**src/rtl/teclado_clave_if.sv**
```systemverilog
// -----------------------------------------------------------------------------
// teclado_clave_if
// Bundle between the keypad scanner / access controller and the keypad front
// end teclado_clave.
//   Tecla        [3:0]  key code from the scanner (0-9 digit, A Borrar,
//                       B Confirmar, C-F invalid)
//   TeclaValida         high while a key is pressed (may bounce)
//   Clave        [15:0] last confirmed BCD password, first digit in [15:12]
//   Enter               one-cycle pulse: Clave newly valid
//   ErrorEntrada        one-cycle pulse: rejected key or discarded entry
//   Digitos      [2:0]  digits currently buffered (0-4)
// Modports: master = scanner/controller side, slave = teclado_clave.
// -----------------------------------------------------------------------------
interface teclado_clave_if;
  logic [3:0]  Tecla;
  logic        TeclaValida;
  logic [15:0] Clave;
  logic        Enter;
  logic        ErrorEntrada;
  logic [2:0]  Digitos;

  modport master (
    output Tecla, TeclaValida,
    input  Clave, Enter, ErrorEntrada, Digitos
  );

  modport slave (
    input  Tecla, TeclaValida,
    output Clave, Enter, ErrorEntrada, Digitos
  );
endinterface

```
**src/rtl/teclado_clave.sv**
```systemverilog
// -----------------------------------------------------------------------------
// teclado_clave
// Keypad front end: debounces key strobes, assembles four BCD digits and
// presents the confirmed password with a one-cycle Enter pulse. Malformed or
// abandoned entries raise a one-cycle ErrorEntrada pulse instead.
// Parameters:
//   DEBOUNCE  stable sampled cycles needed for press and for release (>=1)
//   TIMEOUT   idle cycles after the last accepted key before a partial
//             entry is discarded (>=2)
// Ports:
//   Clk    system clock, rising edge
//   Reset  asynchronous active-low reset
//   bus    teclado_clave_if slave modport (Tecla/TeclaValida in,
//          Clave/Enter/ErrorEntrada/Digitos out)
// -----------------------------------------------------------------------------
module teclado_clave #(
  parameter int DEBOUNCE = 4,
  parameter int TIMEOUT  = 1000
) (
  input  logic             Clk,
  input  logic             Reset,
  teclado_clave_if.slave   bus
);

  localparam int CW = $clog2(DEBOUNCE + 1);
  localparam int IW = $clog2(TIMEOUT);
  localparam logic [CW-1:0] DEB_MAX   = CW'(DEBOUNCE);
  localparam logic [IW-1:0] IDLE_LAST = IW'(TIMEOUT - 1);

  typedef enum logic [1:0] {
    REPOSO,
    FILTRO,
    SOSTENIDA
  } estado_t;

  estado_t       r_estado,  w_estado_nx;
  logic [CW-1:0] r_cnt,     w_cnt_nx;
  logic [3:0]    r_codigo,  w_codigo_nx;
  logic          w_acepta;
  logic [3:0]    w_tecla;

  logic [15:0]   r_buffer;
  logic [15:0]   r_clave;
  logic [2:0]    r_digitos;
  logic          r_enter;
  logic          r_error;
  logic [IW-1:0] r_idle;

  // ---------------------------------------------------------------------------
  // Debounce FSM: state register
  // ---------------------------------------------------------------------------
  // NOTE: clocked state uses non-blocking assignments so every register
  // samples pre-edge values regardless of process ordering.
  always_ff @(posedge Clk or negedge Reset) begin
    if (!Reset) begin
      r_estado <= REPOSO;
      r_cnt    <= '0;
      r_codigo <= '0;
    end else begin
      r_estado <= w_estado_nx;
      r_cnt    <= w_cnt_nx;
      r_codigo <= w_codigo_nx;
    end
  end

  // ---------------------------------------------------------------------------
  // Debounce FSM: next state and acceptance strobe
  // ---------------------------------------------------------------------------
  always_comb begin
    // NOTE: every output of this block gets a default first so no path can
    // leave a value unassigned and infer a latch.
    w_estado_nx = r_estado;
    w_cnt_nx    = r_cnt;
    w_codigo_nx = r_codigo;
    w_acepta    = 1'b0;
    w_tecla     = r_codigo;

    unique case (r_estado)
      REPOSO: begin
        if (bus.TeclaValida) begin
          w_codigo_nx = bus.Tecla;
          w_tecla     = bus.Tecla;
          if (DEBOUNCE == 1) begin
            // A single stable sample is already enough: act right away.
            w_acepta    = 1'b1;
            w_cnt_nx    = '0;
            w_estado_nx = SOSTENIDA;
          end else begin
            w_cnt_nx    = CW'(1);
            w_estado_nx = FILTRO;
          end
        end
      end

      FILTRO: begin
        if (!bus.TeclaValida || (bus.Tecla != r_codigo)) begin
          w_cnt_nx    = '0;
          w_estado_nx = REPOSO;
        end else if (r_cnt + CW'(1) == DEB_MAX) begin
          w_acepta    = 1'b1;
          w_cnt_nx    = '0;
          w_estado_nx = SOSTENIDA;
        end else begin
          w_cnt_nx = r_cnt + CW'(1);
        end
      end

      SOSTENIDA: begin
        // Key codes are ignored here; only a clean release lets us go back.
        if (bus.TeclaValida) begin
          w_cnt_nx = '0;
        end else if (r_cnt + CW'(1) == DEB_MAX) begin
          w_cnt_nx    = '0;
          w_estado_nx = REPOSO;
        end else begin
          w_cnt_nx = r_cnt + CW'(1);
        end
      end

      default: begin
        w_cnt_nx    = '0;
        w_estado_nx = REPOSO;
      end
    endcase
  end

  // ---------------------------------------------------------------------------
  // Entry datapath: key actions, idle timeout, registered outputs.
  // An acceptance takes priority over a timeout expiring on the same edge.
  // ---------------------------------------------------------------------------
  always_ff @(posedge Clk or negedge Reset) begin
    if (!Reset) begin
      r_buffer  <= '0;
      r_clave   <= '0;
      r_digitos <= '0;
      r_enter   <= 1'b0;
      r_error   <= 1'b0;
      r_idle    <= '0;
    end else begin
      r_enter <= 1'b0;
      r_error <= 1'b0;

      if (w_acepta) begin
        r_idle <= '0;
        if (w_tecla <= 4'h9) begin
          if (r_digitos != 3'd4) begin
            r_buffer  <= {r_buffer[11:0], w_tecla};
            r_digitos <= r_digitos + 3'd1;
          end else begin
            r_error <= 1'b1;
          end
        end else if (w_tecla == 4'hA) begin
          r_buffer  <= '0;
          r_digitos <= '0;
        end else if (w_tecla == 4'hB) begin
          if (r_digitos == 3'd4) begin
            r_clave <= r_buffer;
            r_enter <= 1'b1;
          end else begin
            r_error <= 1'b1;
          end
          r_buffer  <= '0;
          r_digitos <= '0;
        end else begin
          r_error <= 1'b1;
        end
      end else if (r_digitos != 3'd0) begin
        if (r_idle == IDLE_LAST) begin
          r_buffer  <= '0;
          r_digitos <= '0;
          r_error   <= 1'b1;
          r_idle    <= '0;
        end else begin
          r_idle <= r_idle + IW'(1);
        end
      end else begin
        r_idle <= '0;
      end
    end
  end

  assign bus.Clave        = r_clave;
  assign bus.Enter        = r_enter;
  assign bus.ErrorEntrada = r_error;
  assign bus.Digitos      = r_digitos;

endmodule

```
**src/flat_wrapper.sv**
```systemverilog
// flat-port wrapper written by rule: the top's interface ports become plain ports
module teclado_clave_flat 
#(
  parameter int DEBOUNCE = 4,
  parameter int TIMEOUT  = 1000
)
  (Clk, Reset, bus_Tecla, bus_TeclaValida, bus_Clave, bus_Enter, bus_ErrorEntrada, bus_Digitos);
  teclado_clave_if bus_i ();
  input  logic Clk;
  input  logic Reset;
  input wire logic [$bits(bus_i.Tecla)-1:0] bus_Tecla;
  input wire logic [$bits(bus_i.TeclaValida)-1:0] bus_TeclaValida;
  output wire logic [$bits(bus_i.Clave)-1:0] bus_Clave;
  output wire logic [$bits(bus_i.Enter)-1:0] bus_Enter;
  output wire logic [$bits(bus_i.ErrorEntrada)-1:0] bus_ErrorEntrada;
  output wire logic [$bits(bus_i.Digitos)-1:0] bus_Digitos;
  assign bus_i.Tecla = bus_Tecla;
  assign bus_i.TeclaValida = bus_TeclaValida;
  assign bus_Clave = bus_i.Clave;
  assign bus_Enter = bus_i.Enter;
  assign bus_ErrorEntrada = bus_i.ErrorEntrada;
  assign bus_Digitos = bus_i.Digitos;
  teclado_clave #(.DEBOUNCE(DEBOUNCE), .TIMEOUT(TIMEOUT)) u_core (.Clk(Clk), .Reset(Reset), .bus(bus_i));
endmodule
```
**config.mk**
```make
export PLATFORM = ihp-sg13g2
export DESIGN_NAME = teclado_clave_flat
export DESIGN_NICKNAME = d
export VERILOG_FILES = /design/src/rtl/teclado_clave_if.sv /design/src/rtl/teclado_clave.sv /design/src/flat_wrapper.sv
export SDC_FILE = /design/constraint.sdc
export NUM_CORES = 1
export LEC_CHECK = 0
export BUFFER_PORTS_ARGS = -buffer_cell sg13g2_buf_2
export CAP_MARGIN = 15
export CORE_UTILIZATION = 45
export CTS_CLUSTER_SIZE = 5
export DETAILED_ROUTE_END_ITERATION = 8
export HOLD_SLACK_MARGIN = 0.15
export PLACE_DENSITY = 0.62
export SYNTH_ARGS = -nofsm -noshare
export SYNTH_HDL_FRONTEND = slang
export SYNTH_SLANG_ARGS = --single-unit
```
**constraint.sdc**
```tcl
create_clock -name Clk -period 2.6 [get_ports Clk]
set_clock_uncertainty 0.1 [all_clocks]
set_input_delay 0.52 -clock Clk [delete_from_list [all_inputs] [get_ports Clk]]
set_output_delay 0.52 -clock Clk [all_outputs]
set_load 0.005 [all_outputs]
```
# After elaboration in Yosys (flattened, before gate mapping)
# Cells that the tools add are included.
[classes] add_sub_neg=3 multipliers=0 n_div=0 n_lt_le_gt_ge=1 n_eq_ne=15 shifts=0 mux=46 bitwise=2 reduce_logical=9
[op_table] op="two-way mux 16 bit" n=7
[op_table] op="two-way mux 3 bit" n=11
[op_table] op="two-way mux 10 bit" n=3
[op_table] op="two-way mux 1 bit" n=16
[op_table] op="adder 10 x 1 -> 10 bit, second input constant" n=1
[op_table] op="equality test 10 bit, second input constant" n=1
[op_table] op="two-way mux 2 bit" n=5
[op_table] op="one-hot mux 3 bit (3 select lines)" n=1
[op_table] op="equality test 4 bit, second input constant" n=2
[op_table] op="two-way mux 4 bit" n=2
[op_table] op="AND reduction 4 bit" n=2
[op_table] op="adder 3 x 1 -> 3 bit, second input constant" n=2
[op_table] op="equality test 3 bit, second input constant" n=2
[op_table] op="!= test 3 bit, second input constant" n=2
[op_table] op="one-hot mux 2 bit (3 select lines)" n=1
[op_table] op="AND reduction 5 bit" n=1
[op_table] op="less-or-equal comparator 4 bit, second input constant" n=1
[op_table] op="!= test 2 bit, second input constant" n=2
[op_table] op="!= test 4 bit" n=1
[op_table] op="!= test 4 bit, second input constant" n=1
[op_table] op="nonzero test 2 bit" n=2
[op_table] op="!= test 3 x 1 -> 1 bit, second input constant" n=1
[op_table] op="nonzero test 3 bit" n=1
[op_table] op="equality test 2 x 1 -> 1 bit, second input constant" n=1
[op_table] op="other kinds (6)" n=7
[totals] register_bits=56 latchBits=0 mem_bits_rw=0 mem_bits_ro=0 in_bits=7 output_inout_bits=21 wordCells=85 memories=0

# Logic depth before layout (Yosys ltp)
# Gate-level depths: netlist of run 1.
[depth] word_depth=7 depth_mapped=8 depth_no_buf=6

# Worst setup path before layout of run 1
# OpenSTA, ideal clock, no wires.
[synth_path] kind="input to register" start="input bus_Tecla[0]" end="register u_core.r_clave[10], in the netlist u_core.bus.Clave[10]" setup_time_ps=122 t_arrival_ps=1573 required_time_ps=2378 path_slack_ps=806 path_stages=7 path_buffers=2 cell_sequence="xnor2_1 -> nand3_1 -> or2_1 -> buf_2 -> nor3_2 -> buf_8 -> mux2_1"
[synth_via] elab_chain_cells=5 word_cells_on_any_way=12 classes_between="order compare (1); eq/ne (3); mux (4); bitwise (2); reduce/logical (2)"
[synth_lines] element="start: declaration" line_no="flat_wrapper.sv:11" text="input wire logic [$bits(bus_i.Tecla)-1:0] bus_Tecla;"
[synth_lines] element="two-way mux 4 bit or != test 4 bit (tied branches)" line_no="teclado_clave.sv:80, teclado_clave.sv:96"
[synth_lines] element="two-way mux 4 bit or logical OR 1 bit (tied branches)" line_no="teclado_clave.sv:78, teclado_clave.sv:96"
[synth_lines] element="less-or-equal comparator 4 bit, or another cell as far along" line_no="teclado_clave.sv:145" text="if (w_tecla <= 4'h9) begin"
[synth_lines] element="NOT 1 bit (no source line) or two-way mux 1 bit (tied branches)"
[synth_lines] element="AND reduction 5 bit (no source line) *"
[synth_lines] element="end signal: assignment" line_no="teclado_clave.sv:157" text="r_clave <= r_buffer;"
[synth_lines] element="end: declaration" line_no="teclado_clave.sv:43" text="logic [15:0] r_clave;"
# Every way passes the cells marked *; elsewhere a longest branch is shown, timed or not.
# A chain may end at the register's enable or synchronous reset.

# Final worst setup path of run 1
[layout_path] start="input bus_Tecla[3]" end="register u_core.r_clave[4], in the netlist u_core.bus.Clave[4]"
# The elaborated chain is that of the path after synthesis.

==> impl_metrics.csv, run 1 <==
group,metric,value,unit
final_layout,drive_gt1_share,12.2,%
clock_tree,postCtsSetupBuffers,0,
die,tap_cells,0,
route,drtAntennaViolNets,0,
grt,grt_antenna_before_repair,0,
final_layout,nFillCells,601,
setup_path,start_kind,"input pin",
synthesis,synth_mux_area_share,6.38,%
final_layout,syn2layout_area_growth,8.66,%
die,dieArea,0.0192,mm^2
route,wire_per_inst,25.3,um
setup_path,max_stage_delay,0.26,ns
route,wl,7.67,mm
timing,holdWs,0.170,ns
timing,finalCriticalPeriod,1.81,ns
timing,max-slew-margin-rel,89.4,%
setup_path,cp_max_fo,8,
die,io_pins,28,
synthesis,ys_warn_count,1,
die,dieHeight,139,um
timing,worst_pin_slew,0.266,ns
final_layout,antenna_cells,0,
clock_tree,cts-hold-fix-buffers,0,
route,drc,0,
clock_tree,clock_latency,0.24,ns
setup_path,slowest_stage,"nand3_1",
final_layout,fin_util,49.9,%
synthesis,postSynthCellCount,258,
job,drv_cap,0,
setup_path,cp.arrival,1.83,ns
setup_path,crit_chain,"buf_2 -> xnor2_1 -> nand3_1 -> or2_1 -> nor3_2 -> buf_1 -> mux2_1",
synthesis,synth_nets,265,
placement,port_buffers,27,
synthesis,synth_seq_cells,56,
clock_tree,cts_buffers,9,
clock_tree,htree_levels,3,
min_path,min_path_cells,2,
setup_path,worst-setup-path-type,"input pin to flip-flop",
clock_tree,clock_path_buffers,2,
placement,hpwlAfterDp,5.79,mm
setup_path,reg2reg_setup_slack,0.89,ns
timing,tns,0,ns
die,dieWidth,139,um
route,vias_per_cell,6.55,
min_path,hold_path_end,"u_core.r_cnt[2]$_DFFE_PN0P_",
synthesis,synth.yosys.seq_area_share,56.7,%
synthesis,synthXorXnorAreaFrac,3.90,%
setup_path,r2r-end,"u_core.bus.Clave[4]$_DFFE_PN0P_",
route,metal2_length,3.92,mm
pwr,p_leak,351,nW
synthesis,synthSimpleGateAreaFrac,18.1,%
route,dr_wl_metal4,230,um
clock_tree,cts_tree,"built",
grt,grt_pass1_wl,12.6,mm
placement,gp_congestion,0.472,
synthesis,synth_compound_area_share,9.90,%
route,drtIter0Drc,134,
setup_path,endpoint_kind,"flip-flop",
route,route.vias.total,1985,
die,num_rows,27,
timing,fmax,553,MHz
timing,grt_setup_unrepaired,"false",
synthesis,avgSynthCellArea,18.7,um^2
die,coreArea,0.0105,mm^2
die,initial_utilization,45.9,%
final_layout,fin_nets,312,
grt,grtUsageTotal,5.78,%
grt,overflow,0,
route,metal3_length,3.52,mm
min_path,min-delay-start,"u_core.r_cnt[2]$_DFFE_PN0P_",
status,status,"finished, final reports clean",
setup_path,rr_worst_depth,6,
clock_tree,root_buffer,"buf_4",
grt,grt_max_degree,9,
route,drt_pre_antenna_iters,4,
pwr,power_density,302,mW/mm^2
clock_tree,cts.sinks,56,
timing,finalCritPeriodShare,69.6,%
pwr,ir_drop,2.11,mV
min_path,worst_hold_path_type,"flip-flop to flip-flop",
synthesis,syn-cell-area,0.00484,mm^2
setup_path,crit_required,2.62,ns
synthesis,synth_comb_area_leader,"simple AND/OR/NAND/NOR gates",
clock_tree,ctsResizeCount,0,
timing,drv_fanout,0,
timing,drv_slew,0,
grt,grt_pass1_vias,2033,
synthesis,ys_types,28,
clock_tree,clk_pin_slew,0.05,ns
timing,setup_viol,0,
setup_path,rr_startpoint,"u_core.r_codigo[3]$_DFF_PN0_",
timing,hold_viol_final,0,
==> flip-flops by register name, summed over array words and instances, names as in the netlist <==
signal / cells
u_core.r_idle: 10
u_core.bus.ErrorEntrada: 1
u_core.r_buffer: 16
u_core.r_codigo: 4
u_core.bus.Clave: 16
u_core.bus.Enter: 1
u_core.r_estado: 2
u_core.bus.Digitos: 3
u_core.r_cnt: 3
==> cell families after synthesis <==
| kind of cell | after synthesis |
|---|---|
| xor gates and xnor gates | 13 |
| muxes | 17 |
| DFF | 56 |
| and+or+nand+nor | 93 |
| buffers and inverters | 36 |
| AOI/OAI and AO/OA | 43 |
==> worst max-delay path by stage <==
| stage | slack, ns | to | from | depth (start not counted) |
|---|---|---|---|---|
| finish | 0.79 | u_core.bus.Clave[4]$_DFFE_PN0P_ | bus_Tecla[3] | 7 |
| global route | 0.65 | u_core.r_buffer[13]$_DFFE_PN0P_ | bus_Tecla[3] | 8 |
| CTS | 0.78 | u_core.bus.Clave[4]$_DFFE_PN0P_ | bus_Tecla[3] | 7 |
| detailed placement | 0.55 | u_core.bus.Clave[4]$_DFFE_PN0P_ | bus_Tecla[3] | 7 |
| global placement | 0.56 | u_core.bus.Clave[5]$_DFFE_PN0P_ | bus_Tecla[3] | 7 |
| floorplan | 0.81 | u_core.bus.Clave[10]$_DFFE_PN0P_ | bus_Tecla[0] | 7 |
==> per-layer routing <==
layer   part of all wire, %  track usage, %
Metal2                   51            14.7
Metal3                   46            9.07
Metal4                  3.0               0
Metal5                    0               0
==> worst max-delay path, delay by kind of cell <==
family | cells | cell delay (ns)
xor+xnor | 1 | 0.10
simple gates | 3 | 0.65
buf+inv | 2 | 0.35
mux | 1 | 0.21
==> Yosys cell counts (all sizes together) <==
master	number	area, um^2
a21o	19	241
or4	2	29.0
a21oi	8	72.6
dfrbpq	56	2740
nor2b	2	18.1
inv	23	125
and3	4	50.8
nor2	17	123
nor3	9	88.9
or3	1	12.7
a22oi	5	54.2
nand4	3	32.7
nand3	11	99.8
nand2b	3	27.2
xor2	6	87.1
o21ai	9	81.6
nand3b	2	25.4
and2	3	27.2
xnor2	7	102
mux2	17	308
or2	4	36.3
nand2	12	87.1
buf	13	116
nor4	20	218
a221oi	2	29.0
==> final cells by class <==
class | instances | area [um^2] | area share, %
Sequential cell | 56 | 2740 | 52.2
Multi-Input combinational cell | 166 | 1850 | 35.2
Timing Repair Buffer | 49 | 405 | 7.70
Clock buffer | 9 | 131 | 2.49
Inverter | 23 | 125 | 2.38
==> metrics by stage <==
step / cells / instance area, um^2 / setup slack [ns] / power, mW
5_1_grt: 303 / 5260 / 0.655 / 1.64
3_5_place_dp: 294 / 5130 / 0.548 / 1.30
6_report: 303 / 5260 / 0.791 / 1.59
3_3_place_gp: 294 / 5130 / 0.561 / 1.30
4_1_cts: 303 / 5260 / 0.779 / 1.60
2_1_floorplan: 258 / 4840 / 0.806 / 1.27
==> power breakdown <==
part / internal, mW / switching (mW) / total (mW)
combinational: 0.0308 / 0.0613 / 0.0921
sequential: 1.18 / 0.0141 / 1.20
clock: 0.128 / 0.172 / 0.300
==> placed cells by master (no fill, tap or decap), drive strengths merged, types with 6 or more instances in the layout <==
master  netlist  layout
xnor2         7       7
buf          13      58
nor4         20      20
mux2         17      17
nand3        11      11
dfrbpq       56      56
a21o         19      19
nand2        12      12
a21oi         8       8
o21ai         9       9
inv          23      23
nor2         17      17
nor3          9       9
xor2          6       6
Note: power is estimated with default switching activity, not from simulation.
==> run 2: changes to the inputs <==
--- a/config.mk
+++ b/config.mk
@@ -11,7 +11,7 @@
 export CTS_CLUSTER_SIZE = 5
 export DETAILED_ROUTE_END_ITERATION = 8
 export HOLD_SLACK_MARGIN = 0.15
-export PLACE_DENSITY = 0.62
+export PLACE_DENSITY = 0.65
 export SYNTH_ARGS = -nofsm -noshare
 export SYNTH_HDL_FRONTEND = slang
 export SYNTH_SLANG_ARGS = --single-unit
==> constraint.sdc (replaced) <==
create_clock -name Clk -period 1.6 [get_ports Clk]
set_clock_uncertainty 0.1 [all_clocks]
set_input_delay 0.32 -clock Clk [delete_from_list [all_inputs] [get_ports Clk]]
set_output_delay 0.32 -clock Clk [all_outputs]
set_load 0.005 [all_outputs]
==> impl_metrics.csv, run 2 (same netlist as run 1, synthesis figures left out) <==
group,metric,value,unit
route,drt_pre_antenna_iters,4,
grt,grt_max_degree,9,
pwr,power.switching,0.411,mW
timing,fmax,668,MHz
setup_path,cp_max_fo,7,
die,dieWidth,139,um
timing,setup_viol,0,
grt,overflow,0,
final_layout,fin_nets,334,
timing,drv_fanout,0,
route,wl,7.63,mm
setup_path,cp.arrival,1.51,ns
route,vias_per_cell,6.34,
route,metal2_length,4.00,mm
pwr,clock_power_share,18.8,%
final_layout,layout_commonest_cell,"dfrbpq_1",
clock_tree,cts-hold-fix-buffers,0,
final_layout,syn2layout_area_growth,13.4,%
timing,grt_setup_unrepaired,"false",
route,dr_wl_metal4,228,um
setup_path,start_kind,"flip-flop",
final_layout,fin_util,52.1,%
timing,drv_slew,0,
die,coreArea,0.0105,mm^2
clock_tree,cts_buffers,9,
route,wire_per_inst,23.5,um
setup_path,endpoint_kind,"flip-flop",
die,tap_cells,0,
die,io_pins,28,
clock_tree,root_buffer,"buf_4",
clock_tree,clock_latency,0.23,ns
grt,grt_pass1_vias,2143,
final_layout,drive_gt1_share,15.4,%
route,drc,0,
pwr,seq_power_share,74.5,%
route,route.vias.total,2062,
timing,worst_pin_slew,0.257,ns
final_layout,layout.area.seq,0.00274,mm^2
route,metal3_length,3.37,mm
timing,finalCriticalPeriod,1.50,ns
timing,finalCritPeriodShare,93.6,%
route,drtAntennaViolNets,0,
die,dieHeight,139,um
pwr,p_int,2.19,mW
pwr,power_density,475,mW/mm^2
setup_path,worst-setup-path-type,"flip-flop to flip-flop",
pwr,power_frac_comb,6.7,%
clock_tree,clock_path_buffers,2,
grt,grt_pass1_wl,12.6,mm
final_layout,nFillCells,597,
pwr,p_leak,338,nW
placement,dpl-instance-area,0.00534,mm^2
grt,grtUsageTotal,5.71,%
pwr,swShare,15.8,%
timing,hold_viol_final,0,
timing,tns,0,ns
clock_tree,cts_tree,"built",
timing,max-slew-margin-rel,89.8,%
placement,gp_congestion,0.477,
placement,hpwlAfterDp,5.77,mm
min_path,worst_hold_path_type,"flip-flop to flip-flop",
die,num_rows,27,
clock_tree,cts.sinks,56,
placement,port_buffers,27,
route,drtIter0Drc,122,
job,drv_cap,0,
setup_path,crit_required,1.62,ns
clock_tree,clk_pin_slew,0.05,ns
die,initial_utilization,45.9,%
pwr,ir_drop,3.33,mV
grt,grt_antenna_before_repair,0,
final_layout,mostFrequentLayoutCells,"56 x dfrbpq_1, 36 x buf_2, 32 x buf_1",
status,status,"finished, final reports clean",
clock_tree,htree_levels,3,
final_layout,final_area,0.00548,mm^2
die,dieArea,0.0192,mm^2
final_layout,multi_input_area,0.00186,mm^2
final_layout,antenna_cells,0,
## run 2: cell count changes in the layout (fill, tap and decap cells not counted)
cell and change:
buf_1 +10, buf_2 +9, nor4_1 -1, nor4_2 +1
buf_8 +2, buf_4 +1
## run 2: path summary, 6_finish.rpt
path                                              startpoint                          endpoint  cells after the start  slack [ns]
worst max-delay path            u_core.r_codigo[1]$_DFF_PN0_    u_core.r_buffer[5]$_DFFE_PN0P_                      7        0.10
worst min-delay path             u_core.r_cnt[2]$_DFFE_PN0P_       u_core.r_cnt[2]$_DFFE_PN0P_                      2        0.17
worst max register to register  u_core.r_codigo[1]$_DFF_PN0_    u_core.r_buffer[5]$_DFFE_PN0P_                      7        0.10
worst min register to register   u_core.r_cnt[2]$_DFFE_PN0P_       u_core.r_cnt[2]$_DFFE_PN0P_                      2        0.17
max in group asynchronous                              Reset        u_core.r_idle[4]$_DFF_PN0_                      3        0.77
min in group asynchronous                              Reset  u_core.bus.Clave[12]$_DFFE_PN0P_                      1        0.21
## run 2: critical path: stages, from the launching register on
cell and delay, ns:
dfrbpq_1 0.25, xnor2_1 0.12, nand3_1 0.20, or2_1 0.18, buf_1 0.10, buf_2 0.12, nor4_1 0.20, a21o_1 0.11
## run 2: layout make-up
class	instances	area share, %
Inverter	23	2.28
Sequential cell	56	50.0
Clock buffer	9	2.38
Timing Repair Buffer	71	11.3
Multi-Input combinational cell	166	34.0
## run 2: metrics by stage
step                setup slack [ns]  cells  hold WS, ns  power, mW
floorplan                    0.00567    258        0.143       2.06
global placement             0.00885    316        0.154       2.14
detailed placement           -0.0168    316        0.159       2.14
CTS                            0.114    325        0.174       2.62
global route                 0.00272    325        0.188       2.69
finish                         0.103    325        0.170       2.60
## run 2: power by group through the flow
| stage | sequential (mW) | clock (mW) | combinational (mW) |
|---|---|---|---|
| final | 1.94 | 0.489 | 0.174 |
| after global routing | 1.94 | 0.555 | 0.196 |
| after CTS | 1.94 | 0.511 | 0.171 |
| after detailed placement | 1.97 | 0 | 0.170 |
| after global placement | 1.97 | 0 | 0.168 |
| after floorplan | 1.96 | 0 | 0.0944 |
## run 2: repair_timing
action                     4_1_cts  5_1_grt
setup buffers                    0        0
setup endpoints to repair        0       17
resized for setup                0        1
## run 2: layer usage
layer	share of wire [%]	global-route usage [%]
Metal5	0.39	0
Metal3	44	8.85
Metal4	3.0	0.122
Metal2	52	14.6
==> run 3: changes to the inputs <==
--- a/config.mk
+++ b/config.mk
@@ -7,6 +7,7 @@
 export LEC_CHECK = 0
 export BUFFER_PORTS_ARGS = -buffer_cell sg13g2_buf_2
 export CAP_MARGIN = 15
+export CORE_ASPECT_RATIO = 1.2
 export CORE_UTILIZATION = 45
 export CTS_CLUSTER_SIZE = 5
 export DETAILED_ROUTE_END_ITERATION = 8
==> impl_metrics.csv, run 3 (same netlist as run 1, synthesis figures left out) <==
group,metric,value,unit
placement,place_inst,315,
setup_path,endpoint_kind,"flip-flop",
min_path,worst_hold_path_type,"flip-flop to flip-flop",
pwr,ir_drop,3.37,mV
die,tap_cells,0,
placement,port_buffers,27,
die,io_pins,28,
final_layout,mostFrequentLayoutCells,"56 x dfrbpq_1, 33 x buf_2, 32 x buf_1",
pwr,power_frac_comb,6.7,%
route,wire_per_inst,24.7,um
die,coreArea,0.0103,mm^2
final_layout,drive_gt1_share,15.3,%
timing,setup_viol,0,
grt,grt_antenna_before_repair,0,
timing,drv_slew,0,
route,wl,8.04,mm
pwr,p_leak,318,nW
timing,tns,0,ns
pwr,p_int,2.19,mW
final_layout,finalNonFillerCells,326,
die,dieWidth,130,um
route,drtIter0Drc,100,
clock_tree,cts_tree,"built",
route,drtAntennaViolNets,0,
setup_path,crit_required,1.62,ns
clock_tree,root_buffer,"buf_4",
final_layout,syn2layout_area_growth,14.0,%
timing,worst_pin_slew,0.246,ns
min_path,min_path_cells,2,
setup_path,cp.arrival,1.48,ns
route,vias_per_cell,6.23,
clock_tree,clk_pin_slew,0.05,ns
clock_tree,cts.sinks,56,
timing,max-slew-margin-rel,90.2,%
setup_path,worst-setup-path-type,"flip-flop to flip-flop",
placement,hpwlAfterDp,6.19,mm
placement,gp_congestion,0.472,
job,drv_cap,0,
clock_tree,clock_latency,0.24,ns
pwr,power.switching,0.411,mW
route,drc,0,
grt,grt_pass1_wl,13.1,mm
die,num_rows,29,
pwr,clock_power_share,18.7,%
grt,grtUsageTotal,6.03,%
die,dieHeight,149,um
die,initial_utilization,46.9,%
route,metal3_length,3.34,mm
die,dieArea,0.0193,mm^2
route,dr_wl_metal4,112,um
timing,holdWs,0.185,ns
final_layout,antenna_cells,0,
pwr,power_density,472,mW/mm^2
clock_tree,clock_path_buffers,2,
grt,grt_max_degree,9,
placement,place_ws,0.0122,ns
route,drt_pre_antenna_iters,4,
status,status,"finished, final reports clean",
pwr,swShare,15.8,%
final_layout,layout_commonest_cell,"dfrbpq_1",
clock_tree,htree_levels,3,
timing,finalCritPeriodShare,91.5,%
setup_path,cp_max_fo,6,
grt,grt_pass1_vias,2080,
route,metal2_length,4.59,mm
timing,finalCriticalPeriod,1.46,ns
final_layout,fin_nets,335,
pwr,seq_power_share,74.6,%
timing,drv_fanout,0,
timing,hold_viol_final,0,
setup_path,start_kind,"flip-flop",
timing,fmax,683,MHz
route,route.vias.total,2030,
final_layout,nFillCells,608,
setup_path,rr_worst_depth,7,
timing,fin_ws,0.136,ns
grt,overflow,0,
clock_tree,cts_buffers,9,
==> run 3: cell types whose count changed in the layout (fill, tap and decap cells not counted), sizes merged <==
cell / change
dlygate4sd3: +1
==> run 3: per-stage QoR <==
step | total power [mW] | instance area, um^2 | util, %
5_1_grt | 2.70 | 5520 | 53.5
2_1_floorplan | 2.06 | 4840 | -
3_3_place_gp | 2.14 | 5350 | 51.9
4_1_cts | 2.62 | 5480 | 53.1
6_report | 2.61 | 5520 | 53.5
3_5_place_dp | 2.14 | 5350 | 51.9
==> run 3: final timing paths <==
check                                        startpoint                             end  slack (ns)
min                         u_core.r_cnt[2]$_DFFE_PN0P_     u_core.r_cnt[2]$_DFFE_PN0P_        0.19
max reg2reg                u_core.r_codigo[3]$_DFF_PN0_  u_core.r_buffer[2]$_DFFE_PN0P_        0.14
max in group asynchronous                         Reset  u_core.r_buffer[7]$_DFFE_PN0P_        0.40
min reg2reg                 u_core.r_cnt[2]$_DFFE_PN0P_     u_core.r_cnt[2]$_DFFE_PN0P_        0.19
min in group asynchronous                         Reset     u_core.r_cnt[1]$_DFFE_PN0P_        0.54
max                        u_core.r_codigo[3]$_DFF_PN0_  u_core.r_buffer[2]$_DFFE_PN0P_        0.14
==> run 3: power by group through the flow <==
stage	clock network (mW)	registers (mW)	logic, mW
detailed placement	0	1.97	0.170
CTS	0.506	1.94	0.171
floorplan	0	1.96	0.0944
finish	0.486	1.95	0.175
global route	0.557	1.94	0.196
global placement	0	1.97	0.168
==> run 3: timing repair <==
action / in CTS / in global routing
setup endpoints to repair: 0 / 17
setup buffers: 0 / 1
gates resized for setup: 0 / 1
endpoints found under the hold margin: 0 / 2
hold buffers: 0 / 1
==> run 3: area by class of cell <==
type,count,area [um^2],area share [%]
Timing Repair Buffer,72,653,11.8
Multi-Input combinational cell,166,1860,33.8
Inverter,23,125,2.27
Clock buffer,9,131,2.37
Sequential cell,56,2740,49.7
==> run 3: routing by layer <==
metal	share of wire, %	track usage, %
Metal2	57	16.5
Metal3	42	8.73
Metal4	1.4	0
Metal5	0	0
==> run 3: critical path, stage by stage, from the launching register on <==
cell      delay [ns]
dfrbpq_1        0.27
xnor2_1         0.13
nand3_1         0.15
or2_1           0.16
buf_1           0.11
buf_1           0.11
nor4_1          0.20
a21o_1          0.12
